===== config.mk =====
export PLATFORM = asap7
export DESIGN_NAME = mem_bist
export DESIGN_NICKNAME = d
export VERILOG_FILES = /design/src/rtl/mem_bist.sv
export SDC_FILE = /design/constraint.sdc
export NUM_CORES = 1
export LEC_CHECK = 0
export ABC_AREA = 1
export BUFFER_PORTS_ARGS = -buffer_cell BUFx4_ASAP7_75t_R
export CAP_MARGIN = 15
export CORE_MARGIN = 1.2
export CORE_UTILIZATION = 51
export CORNER = WC
export DETAILED_ROUTE_END_ITERATION = 16
export GPL_TIMING_DRIVEN = 0
export PLACE_DENSITY = 0.82
export SYNTH_ARGS = -nofsm -noshare
export SYNTH_HDL_FRONTEND = slang
export SYNTH_SLANG_ARGS = --single-unit

===== constraint.sdc =====
# times in ps, capacitances in fF
create_clock -name clk -period 510 [get_ports clk]
set_input_delay 102 -clock clk [delete_from_list [all_inputs] [get_ports clk]]
set_output_delay 102 -clock clk [all_outputs]
set_load 2 [all_outputs]

===== src/rtl/mem_bist.sv =====
// mem_bist: March C- built-in self-test controller for a 16x16 memory.
// Runs M0 up w0; M1 up r0,w1; M2 up r1,w0; M3 down r0,w1; M4 down r1,w0;
// M5 up r0, where "0" is BG and "1" is ~BG.
// Ports:
//   clk, rst_n        clock and synchronous active-low reset
//   start             run request, honoured only in IDLE
//   busy, done        run in progress / one-cycle end-of-run pulse
//   fail, err_cnt     sticky mismatch flag and mismatch count for the run
//   fail_addr/elem/data  details captured at the first mismatch
//   mem_wr_en, mem_addrw, mem_wdata   memory write port
//   mem_rd_en, mem_addrr, mem_rdata   memory read port (data one cycle later)
`timescale 1ns/1ps
module mem_bist #(
    parameter logic [15:0] BG = 16'h0000
) (
    input  logic        clk,
    input  logic        rst_n,
    input  logic        start,
    output logic        busy,
    output logic        done,
    output logic        fail,
    output logic [6:0]  err_cnt,
    output logic [3:0]  fail_addr,
    output logic [2:0]  fail_elem,
    output logic [15:0] fail_data,
    output logic        mem_wr_en,
    output logic        mem_rd_en,
    output logic [3:0]  mem_addrw,
    output logic [3:0]  mem_addrr,
    output logic [15:0] mem_wdata,
    input  logic [15:0] mem_rdata
);

    localparam int unsigned AW = 4;
    localparam int unsigned EW = 3;
    localparam int unsigned CW = 7;
    localparam logic [AW-1:0] ADDR_LAST = AW'(15);
    localparam logic [CW-1:0] ERR_MAX   = CW'(80);

    typedef enum logic [1:0] {
        S_IDLE = 2'd0,
        S_RUN  = 2'd1,
        S_DONE = 2'd2
    } state_t;

    state_t          state_q;
    logic [EW-1:0]   elem_q;
    logic [AW-1:0]   addr_q;
    logic            phase_q;   // 0: cycle A (read/write), 1: cycle B (compare)

    logic [EW-1:0]   elem_d;
    logic [AW-1:0]   addr_d;
    logic            phase_d;
    logic            last_step;
    logic            wr_en_d;
    logic            rd_en_d;
    logic [15:0]     wdata_d;
    logic [15:0]     exp_word;
    logic            mismatch;

    // M3 and M4 walk the address space downwards
    function automatic logic elem_down(input logic [EW-1:0] e);
        return (e == EW'(3)) || (e == EW'(4));
    endfunction

    // Sequencer: next march position after the current one
    always_comb begin
        elem_d    = elem_q;
        addr_d    = addr_q;
        phase_d   = phase_q;
        last_step = 1'b0;
        if (elem_q == '0) begin
            if (addr_q == ADDR_LAST) begin
                elem_d  = EW'(1);
                addr_d  = '0;
                phase_d = 1'b0;
            end else begin
                addr_d = addr_q + AW'(1);
            end
        end else if (!phase_q) begin
            phase_d = 1'b1;
        end else begin
            phase_d = 1'b0;
            if (addr_q == (elem_down(elem_q) ? AW'(0) : ADDR_LAST)) begin
                if (elem_q == EW'(5)) begin
                    last_step = 1'b1;
                end else begin
                    elem_d = elem_q + EW'(1);
                    addr_d = elem_down(elem_q + EW'(1)) ? ADDR_LAST : AW'(0);
                end
            end else begin
                addr_d = elem_down(elem_q) ? addr_q - AW'(1) : addr_q + AW'(1);
            end
        end
    end

    // Memory controls for the next position; M5 cycle B is compare-only
    always_comb begin
        wr_en_d = (elem_d == '0) || (phase_d && (elem_d != EW'(5)));
        rd_en_d = (elem_d != '0) && !phase_d;
        wdata_d = ((elem_d == EW'(1)) || (elem_d == EW'(3))) ? ~BG : BG;
    end

    // Read data arrives in cycle B of the current position
    always_comb begin
        exp_word = ((elem_q == EW'(2)) || (elem_q == EW'(4))) ? ~BG : BG;
        mismatch = phase_q && (elem_q != '0) && (mem_rdata != exp_word);
    end

    // Controller state, status and memory-port registers
    always_ff @(posedge clk) begin
        if (!rst_n) begin
            state_q   <= S_IDLE;
            elem_q    <= '0;
            addr_q    <= '0;
            phase_q   <= 1'b0;
            busy      <= 1'b0;
            done      <= 1'b0;
            fail      <= 1'b0;
            err_cnt   <= '0;
            fail_addr <= '0;
            fail_elem <= '0;
            fail_data <= '0;
            mem_wr_en <= 1'b0;
            mem_rd_en <= 1'b0;
            mem_addrw <= '0;
            mem_addrr <= '0;
            mem_wdata <= '0;
        end else begin
            done <= 1'b0;
            case (state_q)
                S_IDLE: begin
                    if (start) begin
                        state_q   <= S_RUN;
                        busy      <= 1'b1;
                        fail      <= 1'b0;
                        err_cnt   <= '0;
                        fail_addr <= '0;
                        fail_elem <= '0;
                        fail_data <= '0;
                        elem_q    <= '0;
                        addr_q    <= '0;
                        phase_q   <= 1'b0;
                        mem_wr_en <= 1'b1;
                        mem_rd_en <= 1'b0;
                        mem_addrw <= '0;
                        mem_wdata <= BG;
                    end
                end
                S_RUN: begin
                    if (mismatch) begin
                        fail <= 1'b1;
                        if (err_cnt != ERR_MAX) begin
                            err_cnt <= err_cnt + CW'(1);
                        end
                        // fail is still clear only before the first mismatch
                        if (!fail) begin
                            fail_addr <= addr_q;
                            fail_elem <= elem_q;
                            fail_data <= mem_rdata;
                        end
                    end
                    if (last_step) begin
                        state_q   <= S_DONE;
                        busy      <= 1'b0;
                        done      <= 1'b1;
                        mem_wr_en <= 1'b0;
                        mem_rd_en <= 1'b0;
                    end else begin
                        elem_q    <= elem_d;
                        addr_q    <= addr_d;
                        phase_q   <= phase_d;
                        mem_wr_en <= wr_en_d;
                        mem_rd_en <= rd_en_d;
                        mem_addrw <= addr_d;
                        mem_addrr <= addr_d;
                        mem_wdata <= wdata_d;
                    end
                end
                S_DONE: begin
                    state_q <= S_IDLE;
                end
                default: begin
                    state_q <= S_IDLE;
                end
            endcase
        end
    end

endmodule


===== asap7_excerpts/config.mk =====
# From asap7/config.mk (excerpt)
# The design's config.mk overrides what is set with ?=.
export DONT_USE_CELLS          = *x1p*_ASAP7* *xp*_ASAP7*
export DONT_USE_CELLS          += SDF* ICG*
export IO_PLACER_H             ?= M4
export IO_PLACER_V             ?= M5
export PLACE_DENSITY ?= 0.60
export MIN_ROUTING_LAYER       ?= M2
export MIN_CLK_ROUTING_LAYER   ?= M4
export MAX_ROUTING_LAYER       ?= M7

===== asap7_excerpts/tech.lef =====
# From asap7/lef/asap7_tech_1x_201209.lef (excerpt)
LAYER M1
  TYPE ROUTING ;
  DIRECTION VERTICAL ;
  PITCH 0.036 ;
  WIDTH 0.018 ;
END M1
LAYER M2
  TYPE ROUTING ;
  DIRECTION HORIZONTAL ;
  WIDTH 0.018 ;
  PITCH 0.045 0.036 ;
END M2
LAYER M3
  TYPE ROUTING ;
  DIRECTION VERTICAL ;
  PITCH 0.036 ;
  WIDTH 0.018 ;
END M3
LAYER M4
  TYPE ROUTING ;
  DIRECTION HORIZONTAL ;
  PITCH 0.048 ;
  WIDTH 0.024 ;
END M4
LAYER M5
  TYPE ROUTING ;
  DIRECTION VERTICAL ;
  PITCH 0.048 ;
  WIDTH 0.024 ;
END M5
LAYER M6
  TYPE ROUTING ;
  DIRECTION HORIZONTAL ;
  PITCH 0.064 ;
  WIDTH 0.032 ;
END M6
LAYER M7
  TYPE ROUTING ;
  DIRECTION VERTICAL ;
  PITCH 0.064 ;
  WIDTH 0.032 ;
  TYPE ROUTING ;
  DIRECTION VERTICAL ;
END M7
# From asap7/lef/asap7sc7p5t_28_R_1x_220121a.lef (excerpt)
SITE asap7sc7p5t
  CLASS CORE ;
  SIZE 0.054 BY 0.270 ;
END asap7sc7p5t

===== asap7_excerpts/setRC.tcl =====
# From asap7/setRC.tcl (excerpt)
# kohm/um and fF/um, for estimates until the routed wires are extracted.
set_layer_rc -layer M2 -resistance 4.62311E-02 -capacitance 1.84542E-01
set_layer_rc -layer M3 -resistance 3.63251E-02 -capacitance 1.53955E-01
set_layer_rc -layer M4 -resistance 2.03083E-02 -capacitance 1.89434E-01
set_layer_rc -layer M5 -resistance 1.93005E-02 -capacitance 1.71593E-01
set_layer_rc -layer M6 -resistance 1.18619E-02 -capacitance 1.76146E-01
set_layer_rc -layer M7 -resistance 1.25311E-02 -capacitance 1.47030E-01
set_wire_rc -signal -resistance 3.23151E-02 -capacitance 1.73323E-01
set_wire_rc -clock -resistance 5.13971E-02 -capacitance 1.44549E-01

===== asap7_excerpts/cells.lib =====
/* An excerpt, not the whole library; the values are those that the flow read. Cells: for some kinds
   of gate, the type with the most instances after synthesis of run 1. It also covers part of the
   worst setup path after layout of run 1. Some of that path's arcs have their delay table, with
   only the index points near the path's slews and loads. The other tables are samples, cut to their
   first index points. All files have the units and conditions of the first. Everything else is left
   out. */
/* asap7/lib/NLDM/asap7sc7p5t_AO_RVT_SS_nldm_211120.lib.gz */
library (asap7sc7p5t_AO_RVT_SS_nldm_211120) {
  delay_model : table_lookup;
  capacitive_load_unit (1,ff);
  leakage_power_unit : "1pW";
  time_unit : "1ps";
  voltage_unit : "1V";
  nom_temperature : 100;
  nom_voltage : 0.63;
  operating_conditions (PVT_0P63V_100C) {
    process : 1;
    temperature : 100;
    voltage : 0.63;
  }
  lu_table_template (delay_template_7x7_x1) {
    variable_1 : input_net_transition;
    variable_2 : total_output_net_capacitance;
  }
  power_lut_template (power_template_7x7_x1) {
    variable_1 : input_transition_time;
    variable_2 : total_output_net_capacitance;
  }
  cell (AOI21x1_ASAP7_75t_R) {
    area : 0.11664;
    leakage_power () {
      value : 1808.77;
    }
    pin (Y) {
      direction : output;
      function : "(!A1 * !B) + (!A2 * !B)";
      timing () {
        related_pin : "A2";
        timing_sense : negative_unate;
        timing_type : combinational;
        cell_rise (delay_template_7x7_x1) {
          index_1 ("20, 40, 80");
          index_2 ("1.44, 2.88, 5.76");
          values ( \
            "23.4439, 32.6812, 50.951", \
            "28.1972, 37.7186, 55.9967", \
            "34.9589, 46.445, 66.3129" \
          );
        }
      }
      internal_power () {
        related_pin : "B";
        when : "(!A1 * !A2)";
        rise_power (power_template_7x7_x1) {
          index_1 ("5, 10, 20");
          index_2 ("0.36, 0.72");
          values ( \
            "0.200652, 0.203109", \
            "0.197194, 0.198497", \
            "0.193203, 0.194486" \
          );
        }
      }
    }
    pin (A1) {
      direction : input;
      capacitance : 1.02945;
    }
    pin (A2) {
      direction : input;
      capacitance : 0.885352;
    }
    pin (B) {
      direction : input;
      capacitance : 1.06635;
    }
  }
}
/* asap7/lib/NLDM/asap7sc7p5t_INVBUF_RVT_SS_nldm_220122.lib.gz */
library (asap7sc7p5t_INVBUF_RVT_SS_nldm_211120) {
  lu_table_template (delay_template_7x7_x1) {
    variable_1 : input_net_transition;
    variable_2 : total_output_net_capacitance;
  }
  cell (BUFx6f_ASAP7_75t_R) {
    area : 0.1458;
    pin (Y) {
      direction : output;
      function : "A";
      timing () {
        related_pin : "A";
        timing_sense : positive_unate;
        timing_type : combinational;
        cell_rise (delay_template_7x7_x1) {
          index_1 ("40, 80");
          index_2 ("2.88, 5.76");
          values ( \
            "32.6793, 36.4116", \
            "41.9632, 45.89" \
          );
        }
      }
    }
    pin (A) {
      direction : input;
      capacitance : 1.11924;
    }
  }
  cell (INVx1_ASAP7_75t_R) {
    area : 0.04374;
    leakage_power () {
      value : 707.158;
    }
    pin (Y) {
      direction : output;
      function : "!A";
    }
    pin (A) {
      direction : input;
      capacitance : 0.578766;
    }
  }
}
/* asap7/lib/NLDM/asap7sc7p5t_SEQ_RVT_SS_nldm_220123.lib */
library (asap7sc7p5t_SEQ_RVT_SS_nldm_220123) {
  lu_table_template (delay_template_7x7) {
    variable_1 : input_net_transition;
    variable_2 : total_output_net_capacitance;
  }
  power_lut_template (passive_power_template_7x1) {
    variable_1 : input_transition_time;
  }
  cell (DFFHQNx1_ASAP7_75t_R) {
    area : 0.2916;
    leakage_power () {
      value : 3148.24;
    }
    pin (QN) {
      direction : output;
      function : "IQN";
      timing () {
        related_pin : "CLK";
        timing_sense : non_unate;
        timing_type : rising_edge;
        cell_fall (delay_template_7x7) {
          index_1 ("40, 80, 160");
          index_2 ("1.44, 2.88");
          values ( \
            "89.5065, 102.591", \
            "100.137, 113.216", \
            "115.02, 128.135" \
          );
        }
      }
    }
    pin (CLK) {
      direction : input;
      capacitance : 0.446638;
      internal_power () {
        when : "(!D * !QN)";
        fall_power (passive_power_template_7x1) {
          index_1 ("5, 10, 20");
          values ( \
            "0.451302, 0.449199, 0.445102" \
          );
        }
      }
    }
    pin (D) {
      direction : input;
      capacitance : 0.524726;
    }
    ff (IQN,IQNN) {
      clocked_on : "CLK";
      next_state : "!D";
    }
  }
}
/* asap7/lib/NLDM/asap7sc7p5t_SIMPLE_RVT_SS_nldm_211120.lib.gz */
library (asap7sc7p5t_SIMPLE_RVT_SS_nldm_211120) {
  lu_table_template (delay_template_7x7_x1) {
    variable_1 : input_net_transition;
    variable_2 : total_output_net_capacitance;
  }
  cell (NAND2x1_ASAP7_75t_R) {
    area : 0.08748;
    leakage_power () {
      value : 1019.9;
    }
    pin (Y) {
      direction : output;
      function : "(!A) + (!B)";
    }
    pin (A) {
      direction : input;
      capacitance : 0.924899;
    }
    pin (B) {
      direction : input;
      capacitance : 0.924444;
    }
  }
  cell (NAND2x2_ASAP7_75t_R) {
    area : 0.1458;
    pin (Y) {
      direction : output;
      function : "(!A) + (!B)";
      timing () {
        related_pin : "B";
        timing_sense : negative_unate;
        timing_type : combinational;
        cell_rise (delay_template_7x7_x1) {
          index_1 ("20, 40, 80");
          index_2 ("1.44, 2.88, 5.76");
          values ( \
            "17.7064, 22.496, 32.0957", \
            "23.2688, 29.5775, 39.4848", \
            "31.0298, 39.5017, 52.8463" \
          );
        }
      }
    }
    pin (A) {
      direction : input;
      capacitance : 1.79122;
    }
    pin (B) {
      direction : input;
      capacitance : 1.91095;
    }
  }
}

**Word level (Yosys, flattened, before mapping)**

Index checks and enable logic that the tools add are counted.

- Register bits after elaboration: 65
- Bits in latches: 0
- RAM bits: 0
- ROM bits: 0
- Input bits: 19
- Output and inout port bits: 59
- Logic and storage cells: 125
- Memories: 0

- Add/sub/neg operators: 4
- Multiply operators: 0
- Div/mod/pow operators: 0
- $lt $le $gt $ge: 0
- Eq/ne operators: 20
- Shift operators: 0
- Muxes and demuxes: 60
- Bitwise operators: 1
- Reduce and logical (&&, ||, !) cells: 25

Operators with widths:

| cell | number |
|---|---|
| $mux W16 | 6 |
| $pmux W16 S2 | 2 |
| $mux W4 | 12 |
| $mux W3 | 9 |
| $mux W7 | 3 |
| $ne A16 B16 Y1 | 1 |
| $pmux W4 S2 | 2 |
| $mux W1 | 15 |
| $pmux W7 S2 | 1 |
| $eq A3 B2 Y1 const B | 4 |
| $ne A2 B2 Y1 const B | 6 |
| $pmux W3 S2 | 2 |
| $pmux W1 S2 | 5 |
| $eq A3 B3 Y1 const B | 3 |
| $reduce_and A3 Y1 | 3 |
| $reduce_and A2 Y1 | 4 |
| $reduce_and A4 Y1 | 2 |
| $add A7 B1 Y7 const B | 1 |
| $ne A7 B7 Y1 const B | 1 |
| $logic_not A3 Y1 | 2 |
| $reduce_bool A3 Y1 | 2 |
| $logic_or A1 B1 Y1 | 5 |
| $add A4 B1 Y4 const B | 1 |
| $eq A4 B4 Y1 | 1 |
| other kinds (13) | 17 |

**Logic depth before layout (Yosys ltp)**

Gate-level depths: netlist of run 1.

- Word-level depth: 12
- Mapped depth: 13
- Mapped depth without buffers: 11

**Worst setup path after synthesis of run 1**

Ideal clock, no wire load.

- Path type: register to register
- Start point: reg elem_q[0]
- End point: reg mem_addrr[0]
- Arrival time: 507.6 ps
- Data required time: 480.1 ps
- Setup slack: -27.5 ps
- Cell stages (with the launch flop): 13
- Path buffers: 1
- Period minus slack after synthesis: 537.5 ps
- Path through: DFFHQNx1 -> BUFx12f -> NAND2x2 -> NOR2x2 -> OAI21x1 -> NAND2x2 -> NAND2x2 -> NOR2x2 -> AOI21x1 -> INVx4 -> AO21x1 -> AO21x1 -> AOI21x1

- Word-level cells in the longest chain between the ends: 9
- Elaborated cells between the ends (all ways): 23
- Those cells by class: add/sub (1); eq/ne (6); mux (11); bitwise (1); reduce/logical (4)

RTL lines:

| element | RTL line | text |
|---|---|---|
| start, declared | 47 | `logic [EW-1:0] elem_q;` |
| start signal, assigned | 170 | `elem_q <= elem_d;` |
| parallel branches: the longest is 9 deep, another holds $add A3 B1 Y3 | -- |  |
| end signal, assigned | 176 | `mem_addrr <= addr_d;` |
| end, declared | 29 | `output logic [3:0] mem_addrr,` |

Several ways; the timed one is not identified.
A chain may end at the register's enable or synchronous reset.

**Final worst setup path of run 1**

- Start point: reg elem_q[0]
- End point: reg elem_q[2]

- Word-level cells in the longest chain between the ends: 9
- Elaborated cells between the ends (all ways): 20
- Those cells by class: add/sub (1); eq/ne (5); mux (11); reduce/logical (3)

RTL lines:

| element | RTL line | text |
|---|---|---|
| $eq A3 B2 Y1 / $eq A3 B3 Y1 (equally long branches) | 63 | `return (e == EW'(3)) \|\| (e == EW'(4));` |
| $logic_or A1 B1 Y1 | 63 |  |
| $mux W4 | 84 | `if (addr_q == (elem_down(elem_q) ? AW'(0) : ADDR_LAST)) begin` |
| $eq A4 B4 Y1 | 84 |  |
| $mux W3 / $mux W1 (equally long branches) | 84 |  |
| $mux W3 / $mux W1 (equally long branches) | 80 | `end else if (!phase_q) begin` |
| $mux W3 / $mux W1 (equally long branches) | 72 | `if (elem_q == '0) begin` |
| $mux W3 / $ne A2 B2 Y1 (equally long branches) | -- |  |
| $pmux W3 S2 / $reduce_and A3 Y1 (equally long branches) | -- |  |

Parallel ways exist; a longest one is shown, timed or not. The select of a mux whose other input is x is not followed.

**Cells and area after synthesis of run 1, for the excerpt's cell types**

Cells by type:

| library cell | number | area of all instances (sq um) |
|---|---|---|
| INVx1 | 64 | 2.799 |
| AOI21x1 | 54 | 6.299 |
| NAND2x1 | 51 | 4.461 |
| DFFHQNx1 | 50 | 14.580 |
| BUFx6f | 3 | 0.437 |
| NAND2x2 | 3 | 0.437 |
| other types (29) | 214 | 21.943 |
| total | 439 | 50.957 |

**Cell delays on the worst setup path of the routed design of run 1**

With extracted wires. A load is pins plus wire; the timer also models wire resistance, so a delay can differ from the table's value at that load.

- Path type: register to register
- Clock arrival at the launching flip-flop: 85.6 ps

Arcs:

| library cell | timing arc | transitions | wire delay to the input (ps) | slew at the input (ps) | fanout | load (fF) | cell delay (ps) | arrival at the output (ps) |
|---|---|---|---|---|---|---|---|---|
| DFFHQNx1 | CLK->QN | rise->fall | 0.0 | 67.3 | 2 | 1.79 | 99.9 | 185.5 |
| BUFx12 | A->Y | fall->fall | 0.1 | 44.4 | 5 | 10.77 | 52.0 | 237.6 |
| NAND2x2 | B->Y | fall->rise | 3.9 | 27.8 | 2 | 2.41 | 23.4 | 264.9 |
| NOR2x2 | A->Y | rise->fall | 0.2 | 28.6 | 3 | 2.82 | 23.9 | 289.0 |
| OAI21x1 | A1->Y | fall->rise | 0.2 | 24.7 | 1 | 0.98 | 22.6 | 311.8 |
| NAND2x1 | A->Y | rise->fall | 0.1 | 31.3 | 2 | 2.75 | 26.7 | 338.6 |
| NAND2x2 | B->Y | fall->rise | 0.2 | 34.0 | 2 | 3.38 | 28.9 | 367.7 |
| NOR2x2 | B->Y | rise->fall | 0.6 | 35.9 | 3 | 2.26 | 22.5 | 390.8 |
| AOI21x1 | A2->Y | fall->rise | 0.2 | 29.6 | 3 | 4.31 | 43.9 | 434.9 |
| BUFx6f | A->Y | rise->rise | 0.4 | 76.5 | 2 | 2.96 | 41.1 | 476.4 |
| NOR2x2 | B->Y | rise->fall | 0.6 | 16.1 | 4 | 3.51 | 19.5 | 496.4 |
| BUFx6f | A->Y | fall->fall | 0.2 | 40.5 | 5 | 4.49 | 37.5 | 534.2 |
| AO22x2 | A2->Y | fall->fall | 0.5 | 16.0 | 1 | 1.05 | 40.5 | 575.1 |
| AND2x4 | B->Y | fall->fall | 0.1 | 16.0 | 1 | 0.62 | 27.4 | 602.6 |

- Arrival time: 602.6 ps
- Data required time: 607.4 ps
- Setup slack: 4.8 ps

==> results.py, run 1 <==
metrics = {
    "run_status": {
        "status": "completed",
    },
    "worst_setup_path": {
        "regToRegStartpoint": "elem_q[0]$_SDFFE_PN0P_",
        "required_ps": 607,
        "path_max_fanout": 5,
        "worst-setup-path-type": "flip-flop to flip-flop",
        "crit_path_start": "elem_q[0]$_SDFFE_PN0P_",
        "crit_path_start_kind": "flip-flop",
        "arrival_ps": 603,
        "rr_worst_depth": 13,
        "rrSetupSlack_ps": 5,
        "end_kind": "flip-flop",
    },
    "clocking": {
        "cts_htree_levels": 2,
        "cts_sinks": 50,
        "clockBufferDepth": 2,
        "cts_root_buf": "BUFx2",
        "tritoncts": "done",
        "cts_hold_buffers": 0,
        "clock_latency_ps": 86,
        "cts_buffers": 5,
        "path_clk_slew_ps": 67,
    },
    "layout": {
        "layout_common_cells": "BUFx4 (77), INVx1 (63), BUFx2 (61)",
        "layout-area-overhead-vs-synth_pct": 28.8,
        "drive_above_1_share_pct": 38.4,
        "antenna_cells": 0,
        "nets": 578,
        "stdcell_area_sq_um": 65.6,
        "fin_cells": 632,
        "final_common_cell": "BUFx4",
    },
    "detailed_routing": {
        "ant_nets": 0,
        "wl_per_cell_microns": 1.71,
        "vias": 4035,
        "dr.pass1.iters": 4,
        "finalWirelength_microns": 1080,
        "drc": 0,
        "wl_m3_microns": 569,
        "viasPerCell": 6.38,
        "highest_layer": "M5",
        "drt_iter0_markers": 62,
        "wl_m2_microns": 371,
        "route.m4.wl_microns": 80,
    },
    "power_and_ir_drop": {
        "internal_power_w": 0.000134,
        "power_density_mw_per_mm2": 2900,
        "power.net_switching_w": 0.0000557,
        "p_leak_nw": 1070,
        "p_clk_share_pct": 24.3,
        "sw_frac_of_total_pct": 29.2,
        "ir_drop_uv": 1640,
        "power.share.sequential_pct": 50.6,
        "combPwrFrac_pct": 25.1,
    },
    "timing": {
        "rsz0062_at_grt": "true",
        "tightest_slew_ps": 147,
        "maxSlewViolCount": 0,
        "fin_crit_sh_pct": 99.1,
        "hold_violations": 0,
        "setup_viol": 0,
        "fmax_mhz": 1980,
        "fin_crit_ps": 505,
        "slew_headroom_pct": 54.1,
        "finalClockSkew_ps": 10.3,
        "worst_slack_ps": 4.77,
    },
    "synth": {
        "synthCells": 439,
        "synth_warnings": 1,
        "ys_seq_elements": 50,
        "yosys.area.top_type": "DFFHQNx1",
        "synth_area_leaders": "DFFHQNx1 (29%), AOI21x1 (12%), OAI21x1 (11%), NAND2x1 (8.8%), INVx1 (5.5%)",
        "netlist_area_sq_um": 51.0,
        "synth_cell_types": 35,
        "synth-seq-area-share_pct": 28.6,
        "avgSynthCellArea_sq_um": 0.116,
        "synth_nets": 458,
        "yosysTopAreaCellShare_pct": 28.6,
    },
    "placement": {
        "dpl_cell_area_sq_um": 60.8,
        "portBuffers": 76,
        "pre_cts_ws_ps": -77.7,
        "place.gp.congestion": 0.598,
        "post-dp-hpwl_microns": 837,
        "placed_cells": 587,
    },
    "die": {
        "dieArea_sq_um": 154,
        "core_area_sq_um": 96.6,
        "placementRows": 36,
        "start_util_pct": 52.8,
        "ios": 78,
        "die_x_microns": 12.4,
        "die_h_microns": 12.4,
    },
    "global_route": {
        "grt_remaining_overflow": 0,
        "first_global_vias": 3682,
        "grt_pass1_wl_microns": 1690,
        "grt_max_degree": 18,
        "gr-usage-all-layers_pct": 8.40,
    },
    "hold_path": {
        "min_from": "rst_n",
        "hold_depth": 2,
        "hold_class": "primary input to flip-flop",
    },
    "flow_run": {
        "maxCapViolCount": 0,
    },
}
-- kinds of logic (layout without fill, tap and decap cells) --
group / Yosys count / in the layout / share of synthesized area (%)
compound gates: 133 / 133 / 30.0
xor+xnor: 9 / 9 / 2.83
buf+inv: 107 / 228 / 12.6
flops: 50 / 50 / 28.6
simple gates: 140 / 140 / 25.9
-- cell usage after synthesis, drive strengths merged --
cell and n:
OA211 1, NOR3 3, AOI221 1, NOR2 29, NAND3 2, AND2 14, DFFHQN 50, OAI21 48
AOI22 1, AND3 26, AOI21 54, AND5 1, OR3 1, INV 68, BUF 39, XOR2 9
OR4 4, AOI211 2, NAND2 54, AND4 5, AO21 13, OA21 10, AO22 3, OR5 1
-- power by group through the flow --
stage | logic [W] | registers, W | clock network (W)
after CTS | 0.0000464 | 0.0000963 | 0.0000465
final | 0.0000478 | 0.0000964 | 0.0000462
after floorplan | 0.0000302 | 0.000100 | 0
after global placement | 0.0000413 | 0.000100 | 0
after global routing | 0.0000500 | 0.0000966 | 0.0000497
after detailed placement | 0.0000416 | 0.000100 | 0
-- stage by stage --
| stage | TNS (ps) | util (%) | hold WS, ps | total power (W) |
|---|---|---|---|---|
| 2_1_floorplan | -140 | - | 86.1 | 0.000130 |
| 3_3_place_gp | -1474 | 63.0 | 92.1 | 0.000142 |
| 3_5_place_dp | -1703 | 63.0 | 93.4 | 0.000142 |
| 4_1_cts | 0 | 65.5 | 48.8 | 0.000189 |
| 5_1_grt | -96.7 | 67.9 | 44.8 | 0.000196 |
| 6_report | 0 | 67.9 | 51.0 | 0.000190 |
-- layer usage --
| layer | global-route usage (%) | up-vias |
|---|---|---|
| M6 | 0 | 0 |
| M5 | 2.81 | 0 |
| M3 | 18.0 | 212 |
| M4 | 2.07 | 67 |
| M7 | 0 | - |
| M1 | - | 1647 |
| M2 | 17.8 | 2109 |
-- final cells by class --
class | count | area (sq um)
buffer | 39 | 3.76
clock buffer | 8 | 0.758
fill | 521 | 31.0
inverter | 68 | 3.21
multi-input combinational | 282 | 30.4
sequential | 50 | 14.6
tap | 72 | 2.10
timing repair buffer | 113 | 10.8
-- sequential cells by signal (all words and copies together) (netlist names) --
signal	cells
mem_wr_en	1
fail_data	16
mem_wdata	1
done	1
fail	1
state_q	2
fail_addr	4
busy	1
err_cnt	7
mem_addrr	4
mem_rd_en	1
elem_q	3
fail_elem	3
phase_q	1
addr_q	4
-- worst max-delay path, stage by stage, from the launching register on --
cell and delay, ps:
DFFHQNx1 100, BUFx12 52, NAND2x2 23, NOR2x2 24, OAI21x1 23, NAND2x1 27, NAND2x2 29, NOR2x2 22
AOI21x1 44, BUFx6f 41, NOR2x2 19, BUFx6f 38, AO22x2 41, AND2x4 27
-- what timing repair did --
| item | 4_1_cts | 5_1_grt |
|---|---|---|
| setup endpoints to repair | 47 | 43 |
| setup buffers | 13 | 22 |
| gates resized for setup | 20 | 13 |
| cloned | 0 | 2 |
| pin swaps | 5 | 11 |
-- worst paths after layout --
check                         endpoint
max reg2reg     elem_q[2]$_SDFFE_PN0P_
min                    done$_SDFF_PN0_
max             elem_q[2]$_SDFFE_PN0P_
min reg2reg  fail_addr[2]$_SDFFE_PN0P_
Power figures use the tool's default switching activity.
==> run 2: changes to the inputs <==
- CORE_UTILIZATION: 51 -> 57
- PLACE_DENSITY: 0.82 -> 0.86
- TNS_END_PERCENT: default -> 50
- clock period: 510 -> 490 ps (I/O delays scaled with it)
==> results.py, run 2 (synthesized netlist as in run 1, its figures left out) <==
metrics = {
    "die": {
        "die_x_microns": 11.9,
        "start_util_pct": 59.1,
        "dieArea_sq_um": 141,
        "core_area_sq_um": 86.3,
        "die_h_microns": 11.9,
        "placementRows": 34,
        "ios": 78,
    },
    "layout": {
        "final_common_cell": "BUFx4",
        "fillCellCount": 462,
        "drive_above_1_share_pct": 38.0,
        "multi_input_area_sq_um": 30.5,
        "antenna_cells": 0,
        "regArea_sq_um": 14.6,
        "stdcell_area_sq_um": 65.9,
        "layout-area-overhead-vs-synth_pct": 29.3,
        "largest_reg_flops": 16,
        "reg.largest.list": "fail_data: 16 flops, err_cnt: 7 flops",
        "regMostFlops": "fail_data",
        "nets": 573,
        "layout_common_cells": "BUFx4 (76), INVx1 (63), BUFx2 (54), AOI21x1 (54)",
        "finish.utilization_pct": 76.4,
    },
    "run_status": {
        "status": "complete, but fails checks",
        "violations": "negative setup slack",
    },
    "placement": {
        "portBuffers": 76,
        "post-dp-hpwl_microns": 853,
        "place.gp.congestion": 0.578,
        "pre_cts_ws_ps": -94.3,
        "dpl_cell_area_sq_um": 60.9,
    },
    "hold_path": {
        "hold_end": "done$_SDFF_PN0_",
        "hold_depth": 2,
        "hold_class": "primary input to flip-flop",
        "min_from": "rst_n",
    },
    "detailed_routing": {
        "wl_m2_microns": 370,
        "dr.pass1.iters": 4,
        "finalWirelength_microns": 1100,
        "viasPerCell": 6.48,
        "drt_iter0_markers": 75,
        "route.m4.wl_microns": 85,
        "ant_nets": 0,
        "wl_per_cell_microns": 1.77,
        "wl_m3_microns": 577,
        "drc": 0,
        "vias": 4035,
    },
    "timing": {
        "fmax_mhz": 2020,
        "setup_viol": 14,
        "rsz0062_at_grt": "true",
        "maxSlewViolCount": 0,
        "worst_slack_ps": -5.62,
        "fin_crit_ps": 496,
        "setup-tns-final_ps": -31.2,
        "finalClockSkew_ps": 8.23,
        "fin_crit_sh_pct": 101,
        "slew_headroom_pct": 53.8,
        "hold_violations": 0,
        "tightest_slew_ps": 148,
    },
    "clocking": {
        "cts_buffers": 5,
        "tritoncts": "done",
        "cts_htree_levels": 2,
        "clockBufferDepth": 2,
        "path_clk_slew_ps": 64,
        "cts_root_buf": "BUFx2",
        "clock_latency_ps": 83,
        "cts_sinks": 50,
    },
    "worst_setup_path": {
        "cp_slowest_cell": "DFFHQNx1",
        "required_ps": 550,
        "crit_top_cell": "BUFx6f",
        "arrival_ps": 556,
        "end_kind": "flip-flop",
        "crit_path_start": "elem_q[2]$_SDFFE_PN0P_",
        "rrSetupSlack_ps": -6,
        "regToRegStartpoint": "elem_q[2]$_SDFFE_PN0P_",
        "rr_worst_depth": 11,
        "path_max_fanout": 10,
        "worst-setup-path-type": "flip-flop to flip-flop",
        "reg2reg_to": "fail_data[6]$_SDFFE_PN0P_",
        "crit_path_start_kind": "flip-flop",
        "path_cells": "BUFx6f, INVx2, BUFx6f, NOR2x1, OA21x2, OR5x1, AOI21x1, BUFx6f, BUFx12f, OAI21x1, AOI21x1",
        "max_stage_delay_ps": 93,
    },
    "global_route": {
        "first_global_vias": 3869,
        "grt_remaining_overflow": 0,
        "grt_max_degree": 18,
        "grt_pass1_wl_microns": 1770,
        "gr-usage-all-layers_pct": 9.63,
    },
    "power_and_ir_drop": {
        "ir_drop_uv": 1390,
        "fin_total_pwr_w": 0.000201,
        "p_leak_nw": 1070,
        "power_density_mw_per_mm2": 3050,
    },
    "flow_run": {
        "maxCapViolCount": 0,
    },
}
run 2: cell count changes in the layout (fill, tap and decap cells not counted), sizes merged:
| cell | change |
|---|---|
| BUF | -5 |
| INV | -1 |
| CKINVDC | +1 |
run 2: worst max-delay path by stage:
stage	endpoint	slack [ps]	cells past startpoint
after CTS	elem_q[2]$_SDFFE_PN0P_	0.04	13
final	fail_data[6]$_SDFFE_PN0P_	-6	11
after global placement	addr_q[0]$_SDFFE_PN0P_	-94	12
after global routing	elem_q[2]$_SDFFE_PN0P_	-17	13
after detailed placement	addr_q[0]$_SDFFE_PN0P_	-94	12
after floorplan	mem_addrr[0]$_SDFFE_PN0P_	-48	12
run 2: report_power, final:
part / internal (W) / leakage, nW / switching (W)
registers: 0.0000987 / 128 / 0.00000158
logic: 0.0000229 / 933 / 0.0000284
clock network: 0.0000194 / 11.8 / 0.0000288
run 2: final cells by class:
| type | instances | share of cell area (%) |
|---|---|---|
| Buffer | 39 | 6.11 |
| Tap cell | 68 | 3.01 |
| Sequential cell | 50 | 22.1 |
| Clock buffer | 8 | 1.15 |
| Timing Repair Buffer | 108 | 16.2 |
| Inverter | 68 | 5.14 |
| Multi-Input combinational cell | 282 | 46.3 |
run 2: per-layer routing:
metal	track usage, %	vias to the layer above	share of wire (%)
M1	-	1637	-
M2	19.5	2099	34
M3	21.2	226	52
M4	2.14	73	7.7
M5	3.68	0	6.3
M6	0	0	0
M7	0	-	0
run 2: per-stage QoR:
stage / hold slack [ps] / instances
2_1_floorplan: 86.1 / 439
3_3_place_gp: 92.2 / 583
3_5_place_dp: 91.0 / 583
4_1_cts: 50.0 / 613
5_1_grt: 45.8 / 623
6_report: 52.1 / 623
run 2: timing repair:
action	4_1_cts	5_1_grt
setup buffers	20	10
hold endpoints to repair	0	0
cloned	2	0
resized for setup	26	7
pin swaps	11	17
endpoints found under the setup margin	49	46
hold buffers	0	0
run 2: worst max-delay path: cells and delay by family, from the launching register on:
family	cells	cell delay, ps
buffers and inverters	5	163
AO/OA/AOI/OAI	4	113
flip-flops	1	93
AND/OR/NAND/NOR	2	94
==> run 3: changes to the inputs <==
- CORE_UTILIZATION: 57 -> 61
- PLACE_DENSITY: 0.86 -> 0.91
- clock period: 490 -> 595 ps (I/O delays scaled with it)
==> results.py, run 3 (synthesized netlist as in run 1, its figures left out) <==
metrics = {
    "run_status": {
        "status": "completed",
    },
    "layout": {
        "layout_common_cells": "BUFx4 (76), INVx1 (64), AOI21x1 (54)",
        "regArea_sq_um": 14.6,
        "drive_above_1_share_pct": 32.6,
        "nets": 543,
        "antenna_cells": 0,
        "fin_cells": 591,
        "largest_reg_flops": 16,
        "stdcell_area_sq_um": 61.4,
        "final_common_cell": "BUFx4",
        "reg.largest.list": "fail_data: 16 flops, err_cnt: 7 flops",
        "regMostFlops": "fail_data",
        "fillCellCount": 427,
        "multi_input_area_sq_um": 29.9,
        "layout-area-overhead-vs-synth_pct": 20.4,
    },
    "clocking": {
        "cts_buffers": 5,
        "tritoncts": "done",
        "cts.repair.resized": 0,
        "post-cts-setup-buffers": 2,
        "clockBufferDepth": 2,
        "cts_htree_levels": 2,
        "path_clk_slew_ps": 69,
        "cts_hold_buffers": 0,
        "clock_latency_ps": 83,
        "cts_root_buf": "BUFx2",
        "cts_sinks": 50,
    },
    "detailed_routing": {
        "wl_m2_microns": 356,
        "dr.pass1.iters": 2,
        "drc": 0,
        "vias": 3855,
        "finalWirelength_microns": 981,
        "drt_iter0_markers": 73,
        "ant_nets": 0,
        "route.m4.wl_microns": 63,
        "wl_m3_microns": 506,
        "viasPerCell": 6.52,
        "wl_per_cell_microns": 1.66,
    },
    "placement": {
        "placed_cells": 581,
        "portBuffers": 76,
        "dpl_cell_area_sq_um": 60.6,
        "post-dp-hpwl_microns": 830,
        "place.gp.congestion": 0.543,
    },
    "worst_setup_path": {
        "crit_path_start_kind": "flip-flop",
        "arrival_ps": 625,
        "crit_path_start": "elem_q[2]$_SDFFE_PN0P_",
        "rrSetupSlack_ps": 31,
        "required_ps": 657,
        "path_max_fanout": 10,
        "worst-setup-path-type": "flip-flop to flip-flop",
        "end_kind": "flip-flop",
        "regToRegStartpoint": "elem_q[2]$_SDFFE_PN0P_",
    },
    "timing": {
        "setup-tns-final_ps": 0,
        "rsz0062_at_grt": "false",
        "fmax_mhz": 1770,
        "maxSlewViolCount": 0,
        "setup_viol": 0,
        "finalClockSkew_ps": 9.74,
        "whs_ps": 72.7,
        "hold_violations": 0,
        "fin_crit_ps": 564,
        "slew_headroom_pct": 52.4,
        "fin_crit_sh_pct": 94.7,
        "tightest_slew_ps": 152,
    },
    "die": {
        "dieArea_sq_um": 133,
        "placementRows": 33,
        "die_h_microns": 11.5,
        "start_util_pct": 63.0,
        "ios": 78,
        "core_area_sq_um": 80.8,
        "die_x_microns": 11.5,
    },
    "global_route": {
        "gr-usage-all-layers_pct": 9.17,
        "grt_max_degree": 18,
        "grt_remaining_overflow": 0,
        "first_global_vias": 3654,
        "grt_pass1_wl_microns": 1650,
    },
    "power_and_ir_drop": {
        "p_leak_nw": 963,
        "power_density_mw_per_mm2": 2490,
        "p_clk_share_pct": 22.1,
        "internal_power_w": 0.000105,
        "ir_drop_uv": 1180,
        "combPwrFrac_pct": 23.7,
        "power.net_switching_w": 0.0000465,
        "fin_total_pwr_w": 0.000153,
        "sw_frac_of_total_pct": 30.5,
        "power.share.sequential_pct": 54.2,
    },
    "hold_path": {
        "hold_class": "primary input to flip-flop",
        "min_from": "rst_n",
    },
    "flow_run": {
        "maxCapViolCount": 0,
    },
}
run 3: area by class of cell:
| class | count | share of cell area (%) |
|---|---|---|
| clock inverters | 1 | 0.119 |
| flip-flops and latches | 50 | 23.8 |
| repair buffers | 78 | 12.9 |
| multi-input cells | 282 | 48.8 |
| well taps | 66 | 3.14 |
| inverters | 68 | 5.11 |
| plain buffers | 39 | 5.37 |
| clock buffers | 7 | 0.832 |
run 3: path summary, 6_finish.rpt:
path / to / cells past startpoint
min: done$_SDFF_PN0_ / 2
max: fail_addr[2]$_SDFFE_PN0P_ / 12
min reg2reg: fail_addr[1]$_SDFFE_PN0P_ / 3
max reg2reg: fail_addr[2]$_SDFFE_PN0P_ / 12
run 3: per-layer routing:
| layer | track usage [%] | share of wire, % | up-vias |
|---|---|---|---|
| M3 | 20.0 | 52 | 197 |
| M6 | 0 | 0 | 0 |
| M4 | 1.46 | 6.4 | 62 |
| M1 | - | - | 1577 |
| M5 | 2.98 | 5.5 | 0 |
| M2 | 19.7 | 36 | 2019 |
| M7 | 0 | 0 | - |
run 3: stage by stage:
stage / utilization (%) / worst slack [ps]
floorplan: - / 57.5
global placement: 75.0 / 11.0
detailed placement: 75.0 / 7.04
CTS: 75.9 / 32.6
global route: 75.9 / 1.01
finish: 75.9 / 31.4
run 3: worst max-delay path, cell delays in order, from the launching register on:
cell and delay [ps]:
DFFHQNx1 94, BUFx6f 41, INVx2 21, BUFx3 48, NOR2x1 49, NOR2x1 23
INVx1 22, AOI211x1 36, AOI21x1 46, NOR2x1 53, BUFx3 63, NAND2x1 24
AOI21x1 19
run 3: power groups by stage:
stage          registers (W)  logic (W)  clock network [W]
4_1_cts            0.0000827  0.0000362          0.0000341
3_5_place_dp       0.0000861  0.0000357                  0
6_report           0.0000827  0.0000361          0.0000336
5_1_grt            0.0000830  0.0000379          0.0000363
2_1_floorplan      0.0000859  0.0000260                  0
3_3_place_gp       0.0000860  0.0000355                  0
